--- config.mk ---
export PLATFORM = asap7
export DESIGN_NAME = driver_motoare_pwm_flat
export DESIGN_NICKNAME = d
export VERILOG_FILES = /design/src/rtl/driver_motoare_pwm_if.sv /design/src/rtl/driver_motoare_pwm.sv /design/src/flat_wrapper.sv
export SDC_FILE = /design/constraint.sdc
export NUM_CORES = 1
export LEC_CHECK = 0
export BUFFER_PORTS_ARGS = -buffer_cell BUFx4_ASAP7_75t_R
export CAP_MARGIN = 20
export CORE_MARGIN = 1.2
export CORE_UTILIZATION = 55
export CORNER = TC
export CTS_CLUSTER_DIAMETER = 30
export DETAILED_ROUTE_END_ITERATION = 10
export PLACE_DENSITY = 0.83
export SLEW_MARGIN = 20
export SYNTH_ARGS = -nofsm -noshare
export SYNTH_HDL_FRONTEND = slang
export SYNTH_SLANG_ARGS = --single-unit
--- constraint.sdc ---
# times in ps, capacitances in fF
create_clock -name clk -period 510 [get_ports clk]
set_input_delay 0 -clock clk [delete_from_list [all_inputs] [get_ports clk]]
set_output_delay 0 -clock clk [all_outputs]
set_load 5 [all_outputs]
--- src/rtl/driver_motoare_pwm_if.sv ---
`default_nettype none
// ---------------------------------------------------------------------------
// driver_motoare_pwm_if : motion-logic <-> H-bridge driver signal bundle
// Revision 1.0
// ---------------------------------------------------------------------------
interface driver_motoare_pwm_if;
    logic [1:0]  directie_driverA;
    logic [1:0]  directie_driverB;
    logic [11:0] factor_dc_driverA;
    logic [11:0] factor_dc_driverB;
    logic [1:0]  in_driverA;
    logic [1:0]  in_driverB;
    logic        en_driverA;
    logic        en_driverB;
    logic        mort_A;
    logic        mort_B;
    logic        inceput_perioada;

    modport master (
        output directie_driverA, directie_driverB, factor_dc_driverA, factor_dc_driverB,
        input  in_driverA, in_driverB, en_driverA, en_driverB, mort_A, mort_B, inceput_perioada
    );

    modport slave (
        input  directie_driverA, directie_driverB, factor_dc_driverA, factor_dc_driverB,
        output in_driverA, in_driverB, en_driverA, en_driverB, mort_A, mort_B, inceput_perioada
    );
endinterface
`default_nettype wire

--- src/rtl/driver_motoare_pwm.sv ---
`default_nettype none
// ---------------------------------------------------------------------------
// driver_motoare_pwm : two-channel H-bridge driver, BCD PWM with reversal dead-time
// Revision 1.0
// ---------------------------------------------------------------------------
module driver_motoare_pwm #(
    parameter int PRESCALE    = 50,
    parameter int DEAD_CYCLES = 500
) (
    input  logic                 clk,
    input  logic                 reset,
    driver_motoare_pwm_if.slave  bus
);
    localparam int              PW         = (PRESCALE > 1) ? $clog2(PRESCALE) : 1;
    localparam int              DW         = (DEAD_CYCLES > 1) ? $clog2(DEAD_CYCLES) : 1;
    localparam logic [PW-1:0]   PRESC_LAST = PW'(PRESCALE - 1);
    localparam logic [DW-1:0]   DEAD_LOAD  = DW'(DEAD_CYCLES - 1);
    localparam logic [11:0]     BCD_MAX    = 12'h999;

    typedef enum logic [0:0] {RUN = 1'b0, DEAD = 1'b1} state_t;

    logic [PW-1:0] presc;
    logic [11:0]   bcd_cnt;
    logic [11:0]   bcd_next;
    logic          tick;
    logic          wrap;
    logic          period_start;

    assign tick = (presc == PRESC_LAST);
    assign wrap = tick && (bcd_cnt == BCD_MAX);

    always_comb begin
        bcd_next = bcd_cnt;
        if (bcd_cnt[3:0] != 4'd9) begin
            bcd_next[3:0] = bcd_cnt[3:0] + 4'd1;
        end else begin
            bcd_next[3:0] = 4'd0;
            if (bcd_cnt[7:4] != 4'd9) begin
                bcd_next[7:4] = bcd_cnt[7:4] + 4'd1;
            end else begin
                bcd_next[7:4]  = 4'd0;
                bcd_next[11:8] = (bcd_cnt[11:8] == 4'd9) ? 4'd0 : bcd_cnt[11:8] + 4'd1;
            end
        end
    end

    always_ff @(posedge clk or posedge reset) begin
        if (reset) begin
            presc        <= '0;
            bcd_cnt      <= '0;
            period_start <= 1'b0;
        end else begin
            period_start <= wrap;
            if (tick) begin
                presc   <= '0;
                bcd_cnt <= bcd_next;
            end else begin
                presc <= presc + 1'b1;
            end
        end
    end

    assign bus.inceput_perioada = period_start;

    logic [1:0]  dir_in   [2];
    logic [11:0] duty_in  [2];
    logic [1:0]  dir_out  [2];
    logic        en_out   [2];
    logic        mort_out [2];

    assign dir_in[0]      = bus.directie_driverA;
    assign dir_in[1]      = bus.directie_driverB;
    assign duty_in[0]     = bus.factor_dc_driverA;
    assign duty_in[1]     = bus.factor_dc_driverB;
    assign bus.in_driverA = dir_out[0];
    assign bus.in_driverB = dir_out[1];
    assign bus.en_driverA = en_out[0];
    assign bus.en_driverB = en_out[1];
    assign bus.mort_A     = mort_out[0];
    assign bus.mort_B     = mort_out[1];

    generate
        for (genvar ch = 0; ch < 2; ch++) begin : g_ch
            state_t        state;
            logic [1:0]    dir;
            logic [DW-1:0] dead_cnt;
            logic [11:0]   shadow;
            logic [11:0]   duty_ok;
            logic          bad_digit;
            logic          pwm;

            // Counter and shadow are always valid BCD, so a plain binary compare orders them digit-wise.
            assign bad_digit = (duty_in[ch][11:8] > 4'd9) || (duty_in[ch][7:4] > 4'd9) ||
                               (duty_in[ch][3:0] > 4'd9);
            assign duty_ok   = bad_digit ? BCD_MAX : duty_in[ch];

            always_ff @(posedge clk or posedge reset) begin
                if (reset) begin
                    shadow <= '0;
                    pwm    <= 1'b0;
                end else begin
                    if (wrap) begin
                        shadow <= duty_ok;
                    end
                    pwm <= (bcd_cnt < shadow);
                end
            end

            always_ff @(posedge clk or posedge reset) begin
                if (reset) begin
                    state    <= RUN;
                    dir      <= 2'b00;
                    dead_cnt <= '0;
                end else begin
                    case (state)
                        RUN: begin
                            if (dir_in[ch] != dir) begin
                                if (dir_in[ch] == 2'b00 || dir == 2'b00) begin
                                    dir <= dir_in[ch];
                                end else begin
                                    state    <= DEAD;
                                    dir      <= 2'b00;
                                    dead_cnt <= DEAD_LOAD;
                                end
                            end
                        end
                        DEAD: begin
                            if (dir_in[ch] == 2'b00) begin
                                state <= RUN;
                                dir   <= 2'b00;
                            end else if (dead_cnt == '0) begin
                                state <= RUN;
                                dir   <= dir_in[ch];
                            end else begin
                                dead_cnt <= dead_cnt - 1'b1;
                            end
                        end
                        default: state <= RUN;
                    endcase
                end
            end

            assign dir_out[ch]  = dir;
            assign mort_out[ch] = (state == DEAD);
            assign en_out[ch]   = (state == DEAD || dir == 2'b00) ? 1'b0 :
                                  (dir == 2'b11) ? 1'b1 : pwm;
        end
    endgenerate
endmodule
`default_nettype wire

--- src/flat_wrapper.sv ---
// flat-port wrapper written by rule: the top's interface ports become plain ports
module driver_motoare_pwm_flat 
#(
    parameter int PRESCALE    = 50,
    parameter int DEAD_CYCLES = 500
)
  (clk, reset, bus_directie_driverA, bus_directie_driverB, bus_factor_dc_driverA, bus_factor_dc_driverB, bus_in_driverA, bus_in_driverB, bus_en_driverA, bus_en_driverB, bus_mort_A, bus_mort_B, bus_inceput_perioada);
  driver_motoare_pwm_if bus_i ();
  input  logic clk;
  input  logic reset;
  input wire logic [$bits(bus_i.directie_driverA)-1:0] bus_directie_driverA;
  input wire logic [$bits(bus_i.directie_driverB)-1:0] bus_directie_driverB;
  input wire logic [$bits(bus_i.factor_dc_driverA)-1:0] bus_factor_dc_driverA;
  input wire logic [$bits(bus_i.factor_dc_driverB)-1:0] bus_factor_dc_driverB;
  output wire logic [$bits(bus_i.in_driverA)-1:0] bus_in_driverA;
  output wire logic [$bits(bus_i.in_driverB)-1:0] bus_in_driverB;
  output wire logic [$bits(bus_i.en_driverA)-1:0] bus_en_driverA;
  output wire logic [$bits(bus_i.en_driverB)-1:0] bus_en_driverB;
  output wire logic [$bits(bus_i.mort_A)-1:0] bus_mort_A;
  output wire logic [$bits(bus_i.mort_B)-1:0] bus_mort_B;
  output wire logic [$bits(bus_i.inceput_perioada)-1:0] bus_inceput_perioada;
  assign bus_i.directie_driverA = bus_directie_driverA;
  assign bus_i.directie_driverB = bus_directie_driverB;
  assign bus_i.factor_dc_driverA = bus_factor_dc_driverA;
  assign bus_i.factor_dc_driverB = bus_factor_dc_driverB;
  assign bus_in_driverA = bus_i.in_driverA;
  assign bus_in_driverB = bus_i.in_driverB;
  assign bus_en_driverA = bus_i.en_driverA;
  assign bus_en_driverB = bus_i.en_driverB;
  assign bus_mort_A = bus_i.mort_A;
  assign bus_mort_B = bus_i.mort_B;
  assign bus_inceput_perioada = bus_i.inceput_perioada;
  driver_motoare_pwm #(.PRESCALE(PRESCALE), .DEAD_CYCLES(DEAD_CYCLES)) u_core (.clk(clk), .reset(reset), .bus(bus_i));
endmodule
==> results by group, run 1 <==
Placed design
  • Placed instance area: 70.3 um2
  • Setup WS pre-CTS: 129 ps
  • HPWL Detailed: 835 um
  • GP Congestion: 0.559
  • Port bufs: 38
  • Dpl cells: 611

Floorplan
  • Site Rows: 39
  • Core area: 112 um2
  • Die height: 13.1 um
  • Horiz. Die Dim: 13.1 um
  • I/O pins: 39
  • Starting Density: 0.560
  • Die area: 171 um2

Min path
  • HP Class: primary input to flop

Global routing
  • Wire length of the first global-routing pass: 1960 um
  • Overall Global Routing Usage: 0.0870
  • Vias in the first global route: 4,337
  • Overflow after GRT: 0
  • Largest net degree at the start of global routing: 42

Logic synthesis
  • Synth top area share: 0.417
  • Synth unique cells: 36
  • Synth area leader: DFFASRHQNx1
  • Mapped Avg Cell Area: 0.140 um2
  • Synthesized area: 62.8 um2
  • Sequential cell area fraction in the yosys report: 0.417
  • Post-synthesis register bit count: 69
  • Synth warn: 1
  • Area contributors post-synth: DFFASRHQNx1, OA21x2, AND3x1
  • Syn Inst Count: 447

CTS
  • CTS Buf Count: 9
  • H-tree levels: 3
  • Worst-Skew Late Latency: 63 ps
  • CTS root buffer: BUFx4
  • Setup bufs post-CTS: 0
  • CTS tree: done
  • Worst-path clk slew: 22 ps
  • CTS sink cnt: 69
  • Clk buf depth: 2

Detailed routing
  • # DRC: 0
  • Avg WL per Cell: 1.71 um
  • Drt pass-1 iters: 4
  • Via count: 4,697
  • Via density: 6.78
  • Antenna viol nets, final: 0
  • First DRT Iteration DRCs: 114
  • Drt total wl: 1180 um

Critical path
  • Worst EP arrival: 426 ps
  • Req. time, crit path: 553 ps
  • Max stage delay cell, worst path: OR5x1
  • Critical path capture point type: flop
  • Setup crit start kind: flop
  • CP Class: flop to flop
  • Worst path cell trace: OR2x6, OR4x1, OR5x1, AND2x2, AOI21x1
  • Max incr delay on CP: 110 ps
  • Crit path max fanout: 23

Cells and area
  • Nets: 640
  • Share of layout cells above drive strength 1: 0.384
  • Area occupied by multi-input gates: 32.2 um2
  • Area growth syn-to-layout: 22.6%
  • Register area: 26.2 um2
  • # fillers: 506
  • Final cell count without fillers: 693
  • Design area: 77.0 um2
  • # diodes: 0

Timing
  • Max-slew violations: 0
  • RSZ-0062 raised after global routing: no
  • Pin slew with the least headroom to its limit: 174 ps
  • Fin Setup TNS: 0 ps
  • Slew headroom: 0.455
  • Worst Slack Setup Final: 128 ps
  • Worst Skew: 3.60 ps
  • Crit share post-route: 0.749
  • Fmax: 2.62 GHz
  • Crit path time final: 382 ps
  • Hold Vio Cnt, Final: 0
  • Final setup viols: 0

Pwr
  • Peak VDD IR: 0.00453 V
  • Leak Pwr: 63.1 nW
  • Final Power: 0.464 mW
  • Pwr Density: 6030 nW/um2

Job
  • Total of max-cap violations: 0

Run status
  • Status: finished, final reports clean
## synth_stat cells
library cell,number
OR3x1,23
OR4x1,9
AND2x2,21
OR2x6,1
OAI22x1,4
NOR2x1,13
DFFASRHQNx1,69
AOI22x1,5
NAND2x1,13
AOI21x1,14
AO221x1,2
NAND3x1,4
BUFx3,1
TIEHIx1,1
NOR3x1,1
OA211x2,12
OA22x2,6
XOR2x2,13
AOI211x1,1
BUFx2,18
AO22x1,8
OR5x1,4
AND4x1,12
AND5x2,1
BUFx6f,2
AO21x1,27
AO32x1,1
OAI21x1,6
XNOR2x2,15
AND5x1,2
OR2x2,10
INVx1,61
MAJx2,4
OA21x2,28
OA222x2,3
AND3x1,32
## final timing paths
path	slack, ps	cells past startpoint	startpoint	endpoint
setup / recovery	128	5	u_core.presc[0]$_DFF_PP0_	u_core.g_ch[1].shadow[3]$_DFFE_PP0P_
hold / removal	5	5	bus_factor_dc_driverA[3]	u_core.g_ch[0].shadow[3]$_DFFE_PP0P_
setup reg to reg	128	5	u_core.presc[0]$_DFF_PP0_	u_core.g_ch[1].shadow[3]$_DFFE_PP0P_
hold reg to reg	62	1	u_core.g_ch[1].dead_cnt[8]$_DFFE_PP0P_	u_core.g_ch[1].dead_cnt[8]$_DFFE_PP0P_
max in group asynchronous	372	5	reset	u_core.g_ch[0].shadow[2]$_DFFE_PP0P_
min in group asynchronous	18	4	reset	u_core.g_ch[1].dead_cnt[7]$_DFFE_PP0P_
## routing by layer
metal,global-route usage,routed length [um],up-vias
M7,0,0,-
M6,0,0,0
M5,0.0190,18,0
M4,0.0297,119,20
M3,0.182,629,263
M2,0.194,413,2601
M1,-,-,1813
## cell usage in the layout, fill, tap and decap left out, types with 5 or more instances in the layout
master,synthesis,final
XOR2x2,13,13
BUFx2,18,66
INVx1,61,60
OA211x2,12,12
XNOR2x2,15,15
OR4x1,9,9
AND4x1,12,12
AO22x1,8,8
OAI21x1,6,6
TIEHIx1,1,69
OA22x2,6,6
NAND2x1,13,13
OR3x1,23,23
BUFx4,0,47
AO21x1,27,27
AOI21x1,14,14
OR2x2,10,10
AND3x1,32,32
AND2x2,21,21
NOR2x1,13,13
OA21x2,28,28
DFFASRHQNx1,69,69
AOI22x1,5,5
## cell families (layout without fill, tap and decap cells)
family          Yosys count  in the layout  synth area share
fa+ha+maj                 4              4           0.00836
flops                    69             69             0.417
buf+inv                  82            182            0.0694
simple gates            146            146             0.222
compound gates          117            117             0.212
xor+xnor                 28             28            0.0715
other cells               1             69          0.000697
## metrics by stage
step	utilization	hold WS, ps
2_1_floorplan	-	10.7
3_3_place_gp	0.628	38.3
3_5_place_dp	0.628	38.2
4_1_cts	0.681	0.163
5_1_grt	0.687	4.06
6_report	0.687	5.22
## what timing repair did
| action | CTS | global route |
|---|---|---|
| endpoints found under the hold margin | 68 | 9 |
| hold buffers | 57 | 9 |
| resized for setup | 0 | 0 |
## layout make-up
cell class              instances  share of cell area
flip-flops and latches         69               0.340
repair buffers                105               0.114
well taps                      78              0.0296
multi-input cells             295               0.419
tie cells                      69              0.0392
inverters                      61              0.0349
clock inverters                 4             0.00436
clock buffers                  12              0.0195
## report_power, final
part | total [mW] | switching [mW] | internal, mW | leakage [nW]
clock | 0.117 | 0.0588 | 0.0580 | 2.31
combinational | 0.176 | 0.0872 | 0.0885 | 49.6
sequential | 0.171 | 0.0322 | 0.139 | 11.1
## state kept, by name (all words and copies together) (netlist names)
| signal | flops |
|---|---|
| u_core.g_ch.shadow | 24 |
| u_core.g_ch.dead_cnt | 18 |
| u_core.bcd_cnt | 12 |
| u_core.presc | 6 |
| u_core.bus.in_driverA | 2 |
| u_core.bus.in_driverB | 2 |
| u_core.g_ch.pwm | 2 |
| u_core.bus.inceput_perioada | 1 |
| u_core.bus.mort_A | 1 |
| u_core.bus.mort_B | 1 |
## critical path, delay by kind of cell (launching register included)
kind	cells	cell delay (ps)
and+or+nand+nor	4	254
AOI/OAI and AO/OA	1	13
DFF	1	90
Note: power is estimated with default switching activity, not from simulation.
==> run 2: changes to the inputs <==
clock period = 360 ps   (was 510 ps; I/O delays follow)
==> run 2 against run 1 <==
Effect of this change: worst hold slack got worse by 1.6 ps; critical path depth increased by 1; critical endpoint is now u_core.g_ch[0].shadow[5]$_DFFE_PP0P_; cell count increased by 0.58%; non-clock buffer count increased by 4; via count increased by 1.3%; setup slack got worse by 110 ps; clock-buffer cell count increased by 2; wire length increased by 3.5%; combinational power increased by 49%.
==> results by group, run 2 (same netlist as run 1, synthesis figures left out) <==
Job
  • Total of max-cap violations: 0

Global routing
  • Vias in the first global route: 4,346
  • Overall Global Routing Usage: 0.0913
  • Largest net degree at the start of global routing: 37
  • Wire length of the first global-routing pass: 2040 um
  • Overflow after GRT: 0

Timing
  • Final setup viols: 0
  • Worst Skew: 4.30 ps
  • Max-slew violations: 0
  • Crit path time final: 343 ps
  • Fmax: 2.91 GHz
  • RSZ-0062 raised after global routing: no
  • Hold Vio Cnt, Final: 0
  • Fin Setup TNS: 0 ps
  • Crit share post-route: 0.953
  • Worst Slack Setup Final: 16.8 ps
  • Slew headroom: 0.527
  • Pin slew with the least headroom to its limit: 151 ps

Cells and area
  • Largest Register: u_core.g_ch.shadow
  • Share of layout cells above drive strength 1: 0.388
  • Commonest non-fill, non-tap cells in the layout: DFFASRHQNx1, TIEHIx1, INVx1
  • Max reg flops: 24
  • Nets: 644
  • Area growth syn-to-layout: 23.6%
  • Largest regs: u_core.g_ch.shadow x24, u_core.g_ch.dead_cnt x18, u_core.bcd_cnt x12
  • # diodes: 0

Floorplan
  • Site Rows: 39
  • Core area: 112 um2
  • I/O pins: 39
  • Starting Density: 0.560
  • Horiz. Die Dim: 13.1 um
  • Die area: 171 um2
  • Die height: 13.1 um

Critical path
  • Max incr delay on CP: 82 ps
  • Worst path cell trace: AND3x1, AND4x1, AND5x2, AND3x1, BUFx2, AO21x1
  • Worst EP arrival: 388 ps
  • Setup crit start kind: flop
  • CP Class: flop to flop
  • Cell mode on critical path: AND3x1
  • Req. time, crit path: 405 ps
  • Max stage delay cell, worst path: AND5x2
  • Crit path max fanout: 25
  • Critical path capture point type: flop

CTS
  • H-tree levels: 3
  • CTS root buffer: BUFx4
  • Setup bufs post-CTS: 0
  • Clk buf depth: 2
  • Worst-path clk slew: 21 ps
  • CTS sink cnt: 69
  • CTS tree: done
  • PostCTS Resize Cnt: 0
  • CTS Buf Count: 9
  • Worst-Skew Late Latency: 62 ps

Placed design
  • Port bufs: 38
  • HPWL Detailed: 867 um
  • GP Congestion: 0.535
  • Setup WS pre-CTS: 35.5 ps

Detailed routing
  • Drt total wl: 1220 um
  • Via density: 6.82
  • Via count: 4,757
  • First DRT Iteration DRCs: 135
  • Drt pass-1 iters: 2
  • Antenna viol nets, final: 0
  • # DRC: 0
  • Avg WL per Cell: 1.75 um

Pwr
  • Peak VDD IR: 0.00462 V
  • Leak Pwr: 65.3 nW
  • Pwr Density: 8560 nW/um2

Min path
  • HP Class: primary input to flop

Run status
  • Status: finished, final reports clean
[run 2: changes by cell type in the layout (fill, tap and decap cells not counted)]
cell | before | now
BUFx2 | 66 | 56
BUFx3 | 1 | 15
INVx3 | 1 | 2
INVx4 | 3 | 0
BUFx6f | 0 | 1
BUFx8 | 1 | 2
[run 2: final cells by class]
cell class | count | area (um2)
Inverter | 61 | 2.68
Tap cell | 78 | 2.27
Clock buffer | 14 | 1.75
Sequential cell | 69 | 26.2
Multi-Input combinational cell | 295 | 32.2
Clock inverter | 2 | 0.146
Tie cell | 69 | 3.02
Fill cell | 542 | 34.4
Timing Repair Buffer | 109 | 9.35
[run 2: worst max-delay path: cells and delay by family, from the launching register on]
family                 cells  cell delay [ps]
and+or+nand+nor            4              206
DFF                        1               81
buffers and inverters      1               19
AOI/OAI and AO/OA          1               15
[run 2: layer usage]
layer  track usage  up-vias  part of all wire  wire length, um
M1               -     1821                 -                -
M2           0.202     2638              0.37              452
M3           0.195      277              0.52              641
M4          0.0248       21             0.090              110
M5          0.0229        0             0.015               18
M6               0        0                 0                0
M7               0        -                 0                0
[run 2: power breakdown]
part	internal, mW	switching [mW]	total (mW)	leakage, nW
clock network	0.0913	0.0772	0.168	2.39
logic	0.130	0.133	0.263	51.8
registers	0.197	0.0360	0.233	11.1
[run 2: metrics by stage]
| step | util | power (mW) | instance area, um2 | instances | hold WS, ps |
|---|---|---|---|---|---|
| 6_report | 0.693 | 0.664 | 77.6 | 697 | 3.63 |
| 5_1_grt | 0.693 | 0.690 | 77.6 | 697 | 0.0533 |
| 4_1_cts | 0.691 | 0.665 | 77.4 | 695 | 0.921 |
| 3_5_place_dp | 0.640 | 0.488 | 71.7 | 626 | 38.6 |
| 3_3_place_gp | 0.640 | 0.483 | 71.7 | 626 | 38.3 |
| 2_1_floorplan | - | 0.438 | 65.8 | 515 | 10.7 |
[run 2: repair_timing]
action	CTS	global route
hold buffers	53	2
endpoints found under the hold margin	61	2
setup endpoints to repair	0	0
[run 2: path summary, 6_finish.rpt]
| kind | endpoint | startpoint | slack, ps | cells past startpoint |
|---|---|---|---|---|
| setup / recovery | u_core.g_ch[0].shadow[5]$_DFFE_PP0P_ | u_core.presc[3]$_DFF_PP0_ | 17 | 6 |
| hold / removal | u_core.g_ch[1].shadow[8]$_DFFE_PP0P_ | bus_factor_dc_driverB[8] | 4 | 4 |
| setup reg to reg | u_core.g_ch[0].shadow[5]$_DFFE_PP0P_ | u_core.presc[3]$_DFF_PP0_ | 17 | 6 |
| hold reg to reg | u_core.g_ch[1].dead_cnt[8]$_DFFE_PP0P_ | u_core.g_ch[1].dead_cnt[8]$_DFFE_PP0P_ | 62 | 1 |
| max in group asynchronous | u_core.g_ch[1].shadow[2]$_DFFE_PP0P_ | reset | 246 | 5 |
| min in group asynchronous | u_core.bus.mort_B$_DFF_PP0_ | reset | 12 | 4 |
==> run 3: changes to the inputs <==
CORE_ASPECT_RATIO = 0.8   (was default)
REMOVE_ABC_BUFFERS = 1   (was default)
==> run 3 against run 2 <==
Effect of this change: via count increased by 0.15%; critical path depth is the same; worst hold slack worse by 0.33 ps; clock power fell by 4%; global-route usage decreased by 0.57 points; utilization is 1.9 points higher; combinational power rose by 3%; setup slack got worse by 3.4 ps; clock-buffer cell count did not move.
==> results by group, run 3 (same netlist as run 1, synthesis figures left out) <==
Floorplan
  • I/O pins: 39
  • Horiz. Die Dim: 14.3 um
  • Starting Density: 0.576
  • Die area: 172 um2
  • Site Rows: 34
  • Die height: 12.0 um
  • Core area: 109 um2

CTS
  • H-tree levels: 3
  • Worst-Skew Late Latency: 62 ps
  • CTS root buffer: BUFx4
  • CTS Buf Count: 9
  • Clk buf depth: 2
  • CTS tree: done
  • CTS sink cnt: 69
  • Setup bufs post-CTS: 0
  • Worst-path clk slew: 22 ps

Placed design
  • GP Congestion: 0.634
  • HPWL Detailed: 843 um
  • Port bufs: 38

Critical path
  • Reg-to-reg startpoint: u_core.presc[3]$_DFF_PP0_
  • Setup crit start kind: flop
  • Critical path capture point type: flop
  • Worst R2R Setup Slack: 13 ps
  • R2R depth: 6
  • Worst EP arrival: 392 ps
  • CP Class: flop to flop
  • Reg2Reg Capture Point: u_core.g_ch[0].shadow[6]$_DFFE_PP0P_
  • Req. time, crit path: 406 ps
  • CP Launch Point: u_core.presc[3]$_DFF_PP0_
  • Crit path max fanout: 25

Detailed routing
  • Routed wl M4: 130 um
  • First DRT Iteration DRCs: 108
  • WL M2: 455 um
  • Antenna viol nets, final: 0
  • # DRC: 0
  • Via density: 6.87
  • WL M3: 561 um
  • Drt total wl: 1170 um
  • Via count: 4,764
  • Avg WL per Cell: 1.69 um
  • Drt pass-1 iters: 4

Global routing
  • Overflow after GRT: 0
  • Wire length of the first global-routing pass: 1940 um
  • Vias in the first global route: 4,334
  • Largest net degree at the start of global routing: 36
  • Overall Global Routing Usage: 0.0855

Min path
  • Worst Hold Path EP: u_core.g_ch[1].shadow[7]$_DFFE_PP0P_
  • HP Class: primary input to flop
  • Hold Startpoint: bus_factor_dc_driverB[7]
  • Hold path cells: 4

Timing
  • Pin slew with the least headroom to its limit: 160 ps
  • Fin Setup TNS: 0 ps
  • Crit share post-route: 0.963
  • Final setup viols: 0
  • Max-slew violations: 0
  • Crit path time final: 347 ps
  • Hold Vio Cnt, Final: 0
  • RSZ-0062 raised after global routing: no
  • Slew headroom: 0.500
  • Worst Skew: 4.17 ps
  • Fmax: 2.89 GHz

Cells and area
  • Largest Register: u_core.g_ch.shadow
  • Share of layout cells above drive strength 1: 0.394
  • Commonest non-fill, non-tap cells in the layout: DFFASRHQNx1, TIEHIx1, BUFx2
  • Area growth syn-to-layout: 23.7%
  • Fin util: 0.712
  • # diodes: 0
  • Largest regs: u_core.g_ch.shadow x24, u_core.g_ch.dead_cnt x18, u_core.bcd_cnt x12
  • Max reg flops: 24
  • Nets: 650

Pwr
  • Pwr Density: 8520 nW/um2
  • Leak Pwr: 65.4 nW
  • Peak VDD IR: 0.00300 V

Run status
  • Status: finished, final reports clean

Job
  • Total of max-cap violations: 0
-- run 3: cell count changes in the layout (fill, tap and decap cells not counted), sizes merged --
cell	delta
BUF	+6
-- run 3: worst max path at each step --
| stage | end | slack (ps) |
|---|---|---|
| after CTS | u_core.g_ch[0].shadow[5]$_DFFE_PP0P_ | 17 |
| after global placement | u_core.g_ch[0].shadow[9]$_DFFE_PP0P_ | 42 |
| after detailed placement | u_core.g_ch[1].shadow[5]$_DFFE_PP0P_ | 37 |
| final | u_core.g_ch[0].shadow[6]$_DFFE_PP0P_ | 13 |
| after global routing | u_core.g_ch[0].shadow[5]$_DFFE_PP0P_ | 4 |
| after floorplan | u_core.g_ch[1].shadow[3]$_DFFE_PP0P_ | 6 |
-- run 3: layer usage --
layer / share of wire / up-vias / track usage
M5: 0.019 / 0 / 0.0212
M4: 0.11 / 22 / 0.0295
M2: 0.39 / 2608 / 0.194
M6: 0 / 0 / 0
M1: - / 1833 / -
M3: 0.48 / 301 / 0.173
M7: 0 / - / 0
-- run 3: repair_timing --
item | in CTS | in global routing
hold buffers | 55 | 6
hold endpoints to repair | 62 | 6
gates resized for setup | 0 | 0
-- run 3: power breakdown --
group / leakage, nW / internal, mW / total (mW) / switching, mW
clock network: 2.20 / 0.0830 / 0.162 / 0.0791
registers: 11.1 / 0.197 / 0.227 / 0.0303
logic: 52.1 / 0.134 / 0.272 / 0.138
total: 65.4 / 0.414 / 0.662 / 0.248
-- run 3: critical path: stages (launching register included) --
cell and delay (ps):
DFFASRHQNx1 83, AND3x1 40, AND4x1 47, AND5x2 81
AND3x1 38, BUFx2 19, AO21x1 15
-- run 3: final cells by class --
type                            instances  area [um2]
Multi-Input combinational cell        295        32.2
Fill cell                             508        31.4
Sequential cell                        69        26.2
Timing Repair Buffer                  115        9.78
Tie cell                               69        3.02
Inverter                               61        2.68
Tap cell                               68        1.98
Clock buffer                           14        1.62
Clock inverter                          2       0.175
-- run 3: metrics by stage --
| step | setup slack [ps] | area, um2 | power (mW) | hold WS [ps] | std cells |
|---|---|---|---|---|---|
| 5_1_grt | 3.97 | 77.6 | 0.686 | 1.12 | 693 |
| 6_report | 13.4 | 77.6 | 0.662 | 3.30 | 693 |
| 2_1_floorplan | 6.20 | 64.1 | 0.428 | 10.7 | 494 |
| 3_5_place_dp | 36.6 | 71.4 | 0.489 | 38.6 | 616 |
| 3_3_place_gp | 42.5 | 71.4 | 0.485 | 38.4 | 616 |
| 4_1_cts | 17.1 | 77.2 | 0.662 | 0.0995 | 687 |
